File: src/rtl/decoder_addr_sequencer.sv
`default_nettype none
// ============================================================================
// Module      : decoder_addr_sequencer
// Description : Drives the 3-bit select (A2,A1,A0) of a downstream 3-to-8
//               decoder. Scans codes 000..111 ascending or descending and
//               holds each code for (dwell+1) cycles. Runs once (one-shot) or
//               continuously (loop), and reports progress on busy/step/done.
// Ports       : clk, rst_n       - clock, asynchronous active-low reset
//               start, stop      - begin scan (IDLE only) / abort (RUN only)
//               dir_down         - 0: 000->111, 1: 111->000 (latched at start)
//               loop_en          - 1: wrap and continue (latched at start)
//               dwell[DWELL_W]   - extra hold cycles per code (latched)
//               A2, A1, A0       - registered select to decoder
//               busy             - high while scanning
//               step             - one-cycle pulse on each code advance/wrap
//               done             - one-cycle pulse on one-shot completion
// Revision    : 1.0 - initial release
// ============================================================================
module decoder_addr_sequencer #(
  parameter int DWELL_W = 8
) (
  input  logic               clk,
  input  logic               rst_n,
  input  logic               start,
  input  logic               stop,
  input  logic               dir_down,
  input  logic               loop_en,
  input  logic [DWELL_W-1:0] dwell,
  output logic               A2,
  output logic               A1,
  output logic               A0,
  output logic               busy,
  output logic               step,
  output logic               done
);

  typedef enum logic [0:0] {
    IDLE = 1'b0,
    RUN  = 1'b1
  } state_t;

  state_t             state;
  logic [2:0]         code;
  logic [DWELL_W-1:0] cnt;
  logic [DWELL_W-1:0] dwell_q;
  logic               dir_q;
  logic               loop_q;

  // Last code of a pass depends on the latched direction.
  logic terminal;
  assign terminal = dir_q ? (code == 3'b000) : (code == 3'b111);

  always_ff @(posedge clk or negedge rst_n) begin
    if (!rst_n) begin
      state   <= IDLE;
      code    <= 3'b000;
      cnt     <= '0;
      dwell_q <= '0;
      dir_q   <= 1'b0;
      loop_q  <= 1'b0;
      busy    <= 1'b0;
      step    <= 1'b0;
      done    <= 1'b0;
    end else begin
      step <= 1'b0;
      done <= 1'b0;
      case (state)
        IDLE: begin
          if (start) begin
            dir_q   <= dir_down;
            loop_q  <= loop_en;
            dwell_q <= dwell;
            code    <= dir_down ? 3'b111 : 3'b000;
            cnt     <= '0;
            busy    <= 1'b1;
            state   <= RUN;
          end
        end
        RUN: begin
          // stop wins over a same-cycle code event or completion.
          if (stop) begin
            busy  <= 1'b0;
            state <= IDLE;
          end else if (cnt == dwell_q) begin
            cnt <= '0;
            if (!terminal) begin
              code <= dir_q ? (code - 3'd1) : (code + 3'd1);
              step <= 1'b1;
            end else if (loop_q) begin
              code <= dir_q ? 3'b111 : 3'b000;
              step <= 1'b1;
            end else begin
              // One-shot complete: terminal code stays on the outputs.
              busy  <= 1'b0;
              done  <= 1'b1;
              state <= IDLE;
            end
          end else begin
            cnt <= cnt + DWELL_W'(1);
          end
        end
        default: begin
          busy  <= 1'b0;
          state <= IDLE;
        end
      endcase
    end
  end

  assign A2 = code[2];
  assign A1 = code[1];
  assign A0 = code[0];

endmodule
`default_nettype wire

File: config.mk
export PLATFORM = ihp-sg13g2
export DESIGN_NAME = decoder_addr_sequencer
export DESIGN_NICKNAME = d
export VERILOG_FILES = /design/src/rtl/decoder_addr_sequencer.sv
export SDC_FILE = /design/constraint.sdc
export NUM_CORES = 1
export LEC_CHECK = 0
export BUFFER_PORTS_ARGS = -buffer_cell sg13g2_buf_4
export CORE_MARGIN = 24
export CORE_UTILIZATION = 56
export CTS_CLUSTER_SIZE = 4
export DETAILED_ROUTE_END_ITERATION = 8
export GPL_TIMING_DRIVEN = 1
export PLACE_DENSITY = 0.8
export SKIP_CTS_REPAIR_TIMING = 1
export SLEW_MARGIN = 20
export SYNTH_ARGS = -nofsm -noshare
export SYNTH_HDL_FRONTEND = slang
export SYNTH_SLANG_ARGS = --single-unit
File: constraint.sdc
create_clock -name clk -period 1.6 [get_ports clk]
set_clock_uncertainty 0.2 [all_clocks]
set_input_delay 0.32 -clock clk [delete_from_list [all_inputs] [get_ports clk]]
set_output_delay 0.32 -clock clk [all_outputs]
set_load 0.005 [all_outputs]
* After elaboration in Yosys (flattened, before gate mapping)
Cells that the tools add are included.
** Cells by class
- Reduce and logical (&&, ||, !) cells :: 5
- Add/subtract/negate cells :: 3
- Equality and inequality tests :: 9
- Bitwise gates (word level) :: 1
- Mux-type cells :: 34
** Operators with widths (count)
- 3-bit 2-to-1 mux :: 8
- 8-bit 2-to-1 mux :: 3
- 1-bit 2-to-1 mux :: 19
- 8-bit case mux with 2 select lines :: 1
- 8-bit by 1-bit adder with 8-bit output (second input constant) :: 1
- 8-bit equality test :: 1
- 4-bit AND reduction :: 2
- 3-bit by 2-bit != test with 1-bit output (second input constant) :: 2
- 3-bit != test (second input constant) :: 2
- 3-bit case mux with 2 select lines :: 1
- 2-bit != test (second input constant) :: 2
- 1-bit case mux with 2 select lines :: 2
- 2-bit AND reduction :: 2
- 3-bit by 1-bit adder with 3-bit output (second input constant) :: 1
- 3-bit equality test (second input constant) :: 1
- 3-bit logical NOT :: 1
- 3-bit by 1-bit subtractor with 3-bit output (second input constant) :: 1
- 2-bit by 1-bit != test with 1-bit output (second input constant) :: 1
- 1-bit NOT :: 1
** Word-level totals
- Register bits :: 25
- Output and inout port bits :: 6
- Input bits :: 14
- Word-level logic and storage cells :: 61

* Depth between registers and ports, before layout
Gate-level depths: netlist (run 1).
- Depth in word-level cells :: 6
- Mapped depth :: 7
- Gate-level depth less buffers :: 5

* Least setup slack after synthesis (run 1)
No wires, ideal clock.
- Path type :: reg-to-reg
- Start point :: register cnt[5]
- End point :: register code[0]
- Arrival time :: 0.947 ns
- Path buffers :: 1
- Library setup time :: 0.132 ns
- Required time :: 1.268 ns
- Slack :: 0.321 ns
- Period minus slack after synthesis :: 1.279 ns
- Cell stages (with the launch flop) :: 7
- Cells stage by stage :: dfrbpq_1 > xor2_1 > nor4_2 > nand3_1 > buf_4 > o21ai_1 > nand4_1
** Between the ends
- Longest elaborated chain between the ends :: 3
** RTL lines
- start: declaration :: line 44 : logic [DWELL_W-1:0] cnt;
- start signal: assignment :: line 99 : cnt <= cnt + DWELL_W'(1);
- 8-bit equality test :: line 84 : end else if (cnt == dwell_q) begin
- 2-bit by 1-bit != test with 1-bit output (no line)
- 4-bit AND reduction (no line)
- end signal: assignment :: line 73 : code <= dir_down ? 3'b111 : 3'b000;
- end signal: assignment :: line 87 : code <= dir_q ? (code - 3'd1) : (code + 3'd1);
- end signal: assignment :: line 90 : code <= dir_q ? 3'b111 : 3'b000;
- end: declaration :: line 43 : logic [2:0] code;
Every way passes these cells.
A chain may end at the register's enable or synchronous reset.

* Final worst setup path (run 1)
- Start point :: register cnt[5]
- End point :: register code[2]
The elaborated chain is that of the path after synthesis.

==> results of run 1 <==
## Yosys cell counts, drive strengths merged
cell type	n
nor4	1
xor2	13
or4	3
nor2b	6
a22oi	6
nor2	11
and2	7
a21oi	3
nand2b	4
nor3	1
nand3	7
nand3b	1
and4	1
dfrbpq	25
o21ai	10
nand4	6
inv	6
buf	4
xnor2	1
nand2	7
mux2	9
## path summary, 6_finish.rpt
check / slack [ns] / cells past startpoint / endpoint
worst max-delay path: 0.1 / 6 / code[2]
worst min-delay path: 0.11 / 1 / dir_q
worst max register to register: 0.1 / 6 / code[2]
worst min register to register: 0.12 / 2 / busy
max in group asynchronous: 0.78 / 2 / cnt[7]
min in group clk: 0.11 / 3 / dir_q
## worst max-delay path, delay by kind of cell, from the launching register on
family | cells | cell delay [ns]
XOR/XNOR | 1 | 0.13
AND/OR/NAND/NOR | 4 | 0.68
flip-flops | 1 | 0.24
buffers and inverters | 1 | 0.14
## layout by cell type (no fill, tap or decap), types with 6 or more instances in the layout
master     n
buf_4     19
dfrbpq_1  25
nand4_1    6
xor2_1    13
and2_1     7
nand3_1    7
nand2_1    7
nor2b_1    6
inv_1      9
mux2_1     9
buf_1     13
buf_2      7
a22oi_1    6
nor2_1    10
o21ai_1   10
## metal layers
layer   track usage  part of all wire
Metal2        0.135              0.55
Metal3       0.0690              0.38
Metal4      0.00151             0.061
Metal5            0                 0
## power by group through the flow
stage | Combinational (mW) | Clock, mW | Sequential [mW]
after floorplan | 0.487 | 0 | 1.27
after global placement | 0.613 | 0 | 1.31
after detailed placement | 0.634 | 0 | 1.32
after CTS | 0.649 | 0.206 | 1.30
after global routing | 0.733 | 0.228 | 1.32
final | 0.667 | 0.204 | 1.30
## cells by family after synthesis
kind of cell / after synthesis / synth area share
buf+inv: 10 / 0.0365
compound gates: 19 / 0.0768
xor+xnor: 14 / 0.0852
mux: 9 / 0.0685
flops: 25 / 0.514
simple gates: 55 / 0.219
## through the flow
step / total power [mW] / setup slack [ns]
global route: 2.28 / 0.0241
global placement: 1.92 / 0.162
finish: 2.17 / 0.0959
floorplan: 1.76 / 0.321
detailed placement: 1.95 / 0.0849
CTS: 2.15 / 0.0283
## sequential cells by signal, summed over array words and instances, names as in the netlist
signal / flops
done: 1
loop_q: 1
code: 3
dir_q: 1
state: 1
cnt: 8
step: 1
busy: 1
dwell_q: 8
## layout make-up
| cell class | instances | area, sq um |
|---|---|---|
| Fill cell | 182 | 1140 |
| Multi-Input combinational cell | 97 | 1070 |
| Clock buffer | 5 | 45.4 |
| Timing Repair Buffer | 34 | 388 |
| Sequential cell | 25 | 1220 |
| Inverter | 6 | 32.7 |
| Clock inverter | 3 | 16.3 |
==> flow_metrics.env, run 1 <==
export IMPL_max_cap_violations=0
export IMPL_drv_fanout=0
export IMPL_p_switching_mw=0.602
export IMPL_worstSetupStartpoint="cnt[5]"
export IMPL_power_density_nw_per_um2=781
export IMPL_switching_share=0.277
export IMPL_die_area_sq_um=12800
export IMPL_critPathMaxStageDelay_ns=0.25
export IMPL_place_inst=157
export IMPL_period_share=0.940
export IMPL_routed_via_density=6.37
export IMPL_clkPwrFrac=0.094
export IMPL_worst_ir_drop_vdd_mv=5.77
export IMPL_die_h_um=113
export IMPL_tightest_slew_ns=0.225
export IMPL_startpoint_type="flip-flop"
export IMPL_cts_tree="done"
export IMPL_grt_usage=0.0493
export IMPL_wl_metal2_mm=2.48
export IMPL_min_period_ns=1.50
export IMPL_core_area_sq_um=3920
export IMPL_postRouteAntennaNets=0
export IMPL_layout_drive_gt1_share=0.176
export IMPL_portBuffers=19
export IMPL_setup_viol=0
export IMPL_internal_power_mw=1.57
export IMPL_firstDrtPassIters=4
export IMPL_die_width_um=113
export IMPL_synth_top_cell_by_area="dfrbpq_1"
export IMPL_netlist_instances=132
export IMPL_cts_sinks=25
export IMPL_cp_cell_sequence="xor2_1, nor4_2, nand3_1, buf_1, or4_2, nand4_1"
export IMPL_rsz0062_at_grt="false"
export IMPL_grt_pass1_wl_mm=6.86
export IMPL_max_freq_ghz=0.665
export IMPL_syn_area_sq_um=2380
export IMPL_dpl_cell_area_sq_um=2680
export IMPL_diodes=0
export IMPL_drt_wl_total_mm=4.48
export IMPL_path_class="reg -> reg"
export IMPL_routed_wl_metal3_mm=1.72
export IMPL_syn_nets=146
export IMPL_hp_class="in -> async"
export IMPL_tns_ns=0
export IMPL_grt_max_degree=9
export IMPL_taps=0
export IMPL_worst_ep_arrival_time_ns=1.40
export IMPL_instances_no_fill=170
export IMPL_num_rows=16
export IMPL_hold_viol=0
export IMPL_cts_buffer_depth=2
export IMPL_slew_viol_final=0
export IMPL_holdWs_ns=0.105
export IMPL_area_growth_syn_to_layout_pct=16.6
export IMPL_cp_end_kind="flip-flop"
export IMPL_clk_latency_ns=0.21
export IMPL_synth_seq_area_share=0.514
export IMPL_pwr_share_comb=0.307
export IMPL_overflow=0
export IMPL_grt_pass1_vias=1087
export IMPL_critPathRequiredTime_ns=1.50
export IMPL_drt_iter0_drc=91
export IMPL_gp_congestion=0.517
export IMPL_fin_nets=183
export IMPL_drc=0
export IMPL_synth_top_area_share=0.514
export IMPL_clkTransAtPathRegs_ns=0.09
export IMPL_ys_ff_latch=25
export IMPL_cts_max_level=2
export IMPL_synth_cell_types=26
export IMPL_r2r_start="cnt[5]"
export IMPL_p_leak_nw=87.6
export IMPL_critical_path_slowest_cell="or4_2"
export IMPL_num_io_pins=20
export IMPL_synth_area_leaders="dfrbpq_1 (51%), xor2_1 (7.9%), mux2_1 (6.8%), o21ai_1 (3.8%), nor2_1 (3.0%)"
export IMPL_slew_headroom=0.910
export IMPL_yosysWarnings=1
export IMPL_final_util=0.709
export IMPL_dr_total_vias=1083
export IMPL_dp_hpwl_mm=3.30
export IMPL_initial_utilization=0.608
export IMPL_status="finished, final reports clean"
export IMPL_design_area_sq_um=2780
export IMPL_antenna_found_initial=0
export IMPL_cts_made_buffers=5
export IMPL_p_seq_frac=0.599
export IMPL_routedWlPerCell_um=26.3
export IMPL_cp_max_fo=5
export IMPL_wl_metal4_um=275
export IMPL_avgSynthCellArea_sq_um=18.1
export IMPL_cts_root_buf="buf_2"
Power figures use the tool's default switching activity.
==> run 2: changes to the inputs <==
--- a/config.mk
+++ b/config.mk
@@ -5,6 +5,7 @@
 export SDC_FILE = /design/constraint.sdc
 export NUM_CORES = 1
 export LEC_CHECK = 0
+export ABC_AREA = 1
 export BUFFER_PORTS_ARGS = -buffer_cell sg13g2_buf_4
 export CORE_MARGIN = 24
 export CORE_UTILIZATION = 56
==> constraint.sdc (replaced) <==
create_clock -name clk -period 1.6 [get_ports clk]
set_clock_uncertainty 0.2 [all_clocks]
set_input_delay 0.32 -clock clk [delete_from_list [all_inputs] [get_ports clk]]
set_output_delay 0.32 -clock clk [all_outputs]
set_load 0.1 [all_outputs]
==> flow_metrics.env, run 2 <==
export IMPL_hold_depth=3
export IMPL_cts_buffer_depth=2
export IMPL_area_growth_syn_to_layout_pct=15.4
export IMPL_period_share=0.768
export IMPL_rr_worst_depth=7
export IMPL_firstDrtPassIters=4
export IMPL_rsz0062_at_grt="false"
export IMPL_yosysMostFrequentCell="dfrbpq_1"
export IMPL_cts_root_buf="buf_2"
export IMPL_synth_top_cell_by_area="dfrbpq_1"
export IMPL_cp_max_fo=6
export IMPL_r2r_start="cnt[5]"
export IMPL_instances_no_fill=183
export IMPL_hp_start="dir_down"
export IMPL_die_width_um=114
export IMPL_avgSynthCellArea_sq_um=16.0
export IMPL_grt_pass1_wl_mm=6.57
export IMPL_cts_tree="done"
export IMPL_reg_top3="cnt x8, dwell_q x8, code x3"
export IMPL_place_inst=175
export IMPL_dp_hpwl_mm=3.20
export IMPL_max_freq_ghz=0.814
export IMPL_die_area_sq_um=12900
export IMPL_num_io_pins=20
export IMPL_critPathRequiredTime_ns=1.46
export IMPL_dr_total_vias=1024
export IMPL_final_common_cell="dfrbpq_1"
export IMPL_synth_commonest_cells="dfrbpq_1 (25), nand2_1 (23), nor2_1 (18), inv_1 (17), nand3_1 (11)"
export IMPL_clkTransAtPathRegs_ns=0.08
export IMPL_final_util=0.705
export IMPL_place_ws_ns=0.378
export IMPL_routed_via_density=5.60
export IMPL_cts_made_buffers=5
export IMPL_postRouteAntennaNets=0
export IMPL_min_period_ns=1.23
export IMPL_synth_area_leaders="dfrbpq_1 (51%), nand2_1 (6.9%), mux2_1 (6.0%), nor2_1 (5.4%), xnor2_1 (4.8%)"
export IMPL_ys_flop_type="dfrbpq_1"
export IMPL_drt_wl_total_mm=3.95
export IMPL_grt_usage=0.0464
export IMPL_hp_class="in -> reg"
export IMPL_max_cap_violations=0
export IMPL_worst_ir_drop_vdd_mv=6.65
export IMPL_core_area_sq_um=3950
export IMPL_grt_max_degree=9
export IMPL_ys_ff_latch=25
export IMPL_slew_viol_final=0
export IMPL_status="finished, final reports clean"
export IMPL_path_class="reg -> reg"
export IMPL_diodes=0
export IMPL_portBuffers=19
export IMPL_rrSetupSlack_ns=0.37
export IMPL_hold_viol=0
export IMPL_cp_end_kind="flip-flop"
export IMPL_synth_seq_area_share=0.508
export IMPL_worst_ep_arrival_time_ns=1.09
export IMPL_slew_headroom=0.909
export IMPL_syn_area_sq_um=2410
export IMPL_startpoint_type="flip-flop"
export IMPL_clk_latency_ns=0.20
export IMPL_cts_max_level=2
export IMPL_syn_nets=165
export IMPL_die_h_um=114
export IMPL_drc=0
export IMPL_routedWlPerCell_um=21.6
export IMPL_synth_cell_types=20
export IMPL_min_to="dir_q"
export IMPL_worst_slack_ns=0.371
export IMPL_overflow=0
export IMPL_antenna_found_initial=0
export IMPL_grt_pass1_vias=1053
export IMPL_setup_viol=0
export IMPL_layout_drive_gt1_share=0.208
export IMPL_power_density_nw_per_um2=641
export IMPL_tns_ns=0
export IMPL_layout_common_cells="dfrbpq_1 (25), nand2_1 (23), inv_1 (20)"
export IMPL_taps=0
export IMPL_drt_iter0_drc=67
export IMPL_cts_sinks=25
export IMPL_drv_fanout=0
export IMPL_fin_nets=196
export IMPL_netlist_instances=151
export IMPL_tightest_slew_ns=0.229
export IMPL_gp_congestion=0.475
export IMPL_yosysWarnings=1
export IMPL_initial_utilization=0.610
export IMPL_num_rows=16
export IMPL_rr_endpoint="cnt[2]"
export IMPL_p_leak_nw=88.0
export IMPL_synth_top_area_share=0.508
-- run 2: changes by cell type in the layout (fill, tap and decap cells not counted), moves of 5 or more --
| cell | before | now |
|---|---|---|
| nand2_1 | 7 | 23 |
| inv_1 | 9 | 20 |
| nor2_1 | 10 | 18 |
| xor2_1 | 13 | 5 |
| buf_1 | 13 | 6 |
| xnor2_1 | 1 | 8 |
| a22oi_1 | 6 | 0 |
| and2_1 | 7 | 1 |
| nand2_2 | 0 | 6 |
| nand4_1 | 6 | 0 |
| nor2b_1 | 6 | 1 |
-- run 2: cells by family after synthesis --
group,Yosys count,share of synthesized area
AND/OR/NAND/NOR,72,0.253
flip-flops,25,0.508
buffers and inverters,20,0.0512
AO/OA/AOI/OAI,13,0.0489
XOR/XNOR,13,0.0783
multiplexers,8,0.0602
-- run 2: how the worst max path moves through the flow --
stage                 start       to  slack [ns]  cells after the start
global placement       stop  code[0]        0.38                      8
global route         cnt[5]   cnt[2]        0.25                      7
finish               cnt[5]   cnt[2]        0.37                      7
detailed placement     stop  code[2]        0.38                      8
CTS                  cnt[5]   cnt[2]        0.36                      7
floorplan           code[0]  code[0]        0.25                      8
-- run 2: layer usage --
| layer | GRT usage | wire (um) | vias up |
|---|---|---|---|
| Metal5 | 0 | 0 | - |
| Metal1 | - | - | 561 |
| Metal3 | 0.0726 | 1820 | 10 |
| Metal2 | 0.119 | 2070 | 453 |
| Metal4 | 0 | 63 | 0 |
-- run 2: layout make-up --
class                      count  area, sq um
multi-input combinational    106         1060
inverter                      19          114
clock buffer                   5         45.4
clock inverter                 3         16.3
timing repair buffer          25          319
fill                         195         1170
sequential                    25         1220
-- run 2: power by group --
part           switching, mW  internal, mW  total [mW]
clock                  0.127        0.0685       0.196
combinational          0.301         0.196       0.497
sequential            0.0880          1.00        1.09
total                  0.517          1.27        1.78
-- run 2: stage by stage --
stage | hold slack (ns) | area (sq um) | power (mW)
global route | 0.0685 | 2780 | 1.88
floorplan | 0.0705 | 2410 | 1.46
CTS | 0.0848 | 2780 | 1.79
global placement | 0.0996 | 2720 | 1.59
finish | 0.0906 | 2780 | 1.78
detailed placement | 0.110 | 2720 | 1.60
-- run 2: worst max-delay path, stage by stage (launching register included) --
cell and delay, ns:
dfrbpq_1 0.27, xor2_1 0.14, nor2_1 0.06, nand2_2 0.05
nor2_2 0.05, nand2_1 0.04, nand2_1 0.17, nor3_1 0.12
==> run 3: changes to the inputs <==
--- a/config.mk
+++ b/config.mk
@@ -8,11 +8,11 @@
 export ABC_AREA = 1
 export BUFFER_PORTS_ARGS = -buffer_cell sg13g2_buf_4
 export CORE_MARGIN = 24
-export CORE_UTILIZATION = 56
+export CORE_UTILIZATION = 51
 export CTS_CLUSTER_SIZE = 4
 export DETAILED_ROUTE_END_ITERATION = 8
 export GPL_TIMING_DRIVEN = 1
-export PLACE_DENSITY = 0.8
+export PLACE_DENSITY = 0.77
 export SKIP_CTS_REPAIR_TIMING = 1
 export SLEW_MARGIN = 20
 export SYNTH_ARGS = -nofsm -noshare
==> constraint.sdc (replaced) <==
create_clock -name clk -period 1.1 [get_ports clk]
set_clock_uncertainty 0.2 [all_clocks]
set_input_delay 0.22 -clock clk [delete_from_list [all_inputs] [get_ports clk]]
set_output_delay 0.22 -clock clk [all_outputs]
set_load 0.1 [all_outputs]
==> flow_metrics.env, run 3 (synthesized netlist as in run 2, its figures left out) <==
export IMPL_core_area_sq_um=4410
export IMPL_reg_top3="cnt x8, dwell_q x8, code x3"
export IMPL_slew_viol_final=0
export IMPL_num_io_pins=20
export IMPL_area_growth_syn_to_layout_pct=35.6
export IMPL_fin_nets=239
export IMPL_cp_end_kind="flip-flop"
export IMPL_antenna_found_initial=0
export IMPL_power_mw=2.80
export IMPL_die_h_um=117
export IMPL_rsz0062_at_grt="true"
export IMPL_path_class="reg -> reg"
export IMPL_hold_viol=0
export IMPL_drv_fanout=0
export IMPL_dr_total_vias=1186
export IMPL_routed_via_density=5.25
export IMPL_status="complete, but fails checks"
export IMPL_clk_latency_ns=0.21
export IMPL_cp_max_fo=5
export IMPL_cts_buffer_depth=2
export IMPL_drc=0
export IMPL_die_area_sq_um=13600
export IMPL_tightest_slew_ns=0.195
export IMPL_slew_headroom=0.922
export IMPL_taps=0
export IMPL_violations="negative setup slack"
export IMPL_holdWs_ns=0.0462
export IMPL_p_leak_nw=94.1
export IMPL_max_cap_violations=0
export IMPL_die_width_um=117
export IMPL_critPathRequiredTime_ns=1.00
export IMPL_grt_max_degree=9
export IMPL_fill_cells=205
export IMPL_routedWlPerCell_um=19.5
export IMPL_cts_sinks=25
export IMPL_drt_iter0_drc=64
export IMPL_cts_made_buffers=5
export IMPL_place_inst=199
export IMPL_multi_input_area_sq_um=1080
export IMPL_diodes=0
export IMPL_seq_area_sq_um=1240
export IMPL_grt_usage=0.0454
export IMPL_drt_wl_total_mm=4.40
export IMPL_place_ws_ns=-0.0453
export IMPL_dp_hpwl_mm=3.47
export IMPL_instances_no_fill=226
export IMPL_gp_congestion=0.506
export IMPL_cts_root_buf="buf_2"
export IMPL_startpoint_type="flip-flop"
export IMPL_num_rows=17
export IMPL_clkTransAtPathRegs_ns=0.08
export IMPL_cts_tree="done"
export IMPL_layout_drive_gt1_share=0.279
export IMPL_cts_max_level=2
export IMPL_firstDrtPassIters=4
export IMPL_tns_ns=-0.194
export IMPL_setup_viol=10
export IMPL_hp_class="in -> reg"
export IMPL_overflow=0
export IMPL_worst_ir_drop_vdd_mv=5.56
export IMPL_grt_pass1_wl_mm=6.96
export IMPL_max_freq_ghz=0.869
export IMPL_power_density_nw_per_um2=856
export IMPL_grt_pass1_vias=1172
export IMPL_min_period_ns=1.15
export IMPL_portBuffers=19
export IMPL_final_common_cell="buf_1"
export IMPL_period_share=1.05
export IMPL_initial_utilization=0.546
export IMPL_worst_ep_arrival_time_ns=1.05
export IMPL_worst_slack_ns=-0.0508
export IMPL_postRouteAntennaNets=0
export IMPL_layout_common_cells="buf_1 (32), nand2_1 (21), inv_1 (18)"
## run 3: changes by cell type in the layout (fill, tap and decap cells not counted), moves of 4 or more
cell	delta
nor2_2	+4
dfrbpq_2	+11
dlygate4sd3_1	+11
dfrbpq_1	-11
buf_1	+26
buf_2	+6
nor2_1	-4
## run 3: routing by layer
metal / vias to the layer above / GRT usage / routed length, um
Metal3: 8 / 0.0707 / 1820
Metal4: 0 / 0 / 24
Metal2: 532 / 0.116 / 2560
Metal1: 646 / - / -
Metal5: - / 0 / 0
## run 3: worst max-delay path, stage by stage, from the launching register on
cell	delay [ns]
dfrbpq_2	0.22
xnor2_1	0.09
nand2_1	0.08
inv_1	0.05
nand2_2	0.06
nor2_2	0.09
nand2_2	0.11
nand2_2	0.06
nand2_1	0.05
nand2_1	0.04
## run 3: final cells by class
class	instances	area share
sequential	25	0.381
clock buffer	5	0.0139
timing repair buffer	68	0.233
multi-input combinational	106	0.331
clock inverter	3	0.00500
inverter	19	0.0361
## run 3: final timing paths
kind                             start          to  slack [ns]  cells after the start
worst max-delay path            cnt[6]     code[1]       -0.05                      9
worst min-delay path              stop        done        0.05                      4
worst max register to register  cnt[6]     code[1]       -0.05                      9
worst min register to register  loop_q      loop_q        0.11                      2
max in group asynchronous        rst_n  dwell_q[5]        0.12                      3
min in group asynchronous        rst_n     code[1]        0.38                      2
## run 3: power by group
group	internal, mW	switching (mW)
Combinational	0.407	0.501
Sequential	1.48	0.117
Clock	0.0996	0.191
Total	1.99	0.808
## run 3: per-stage QoR
| step | utilization | cell area, sq um |
|---|---|---|
| floorplan | - | 2420 |
| global placement | 0.661 | 2920 |
| detailed placement | 0.661 | 2920 |
| CTS | 0.675 | 2980 |
| global route | 0.741 | 3270 |
| finish | 0.741 | 3270 |
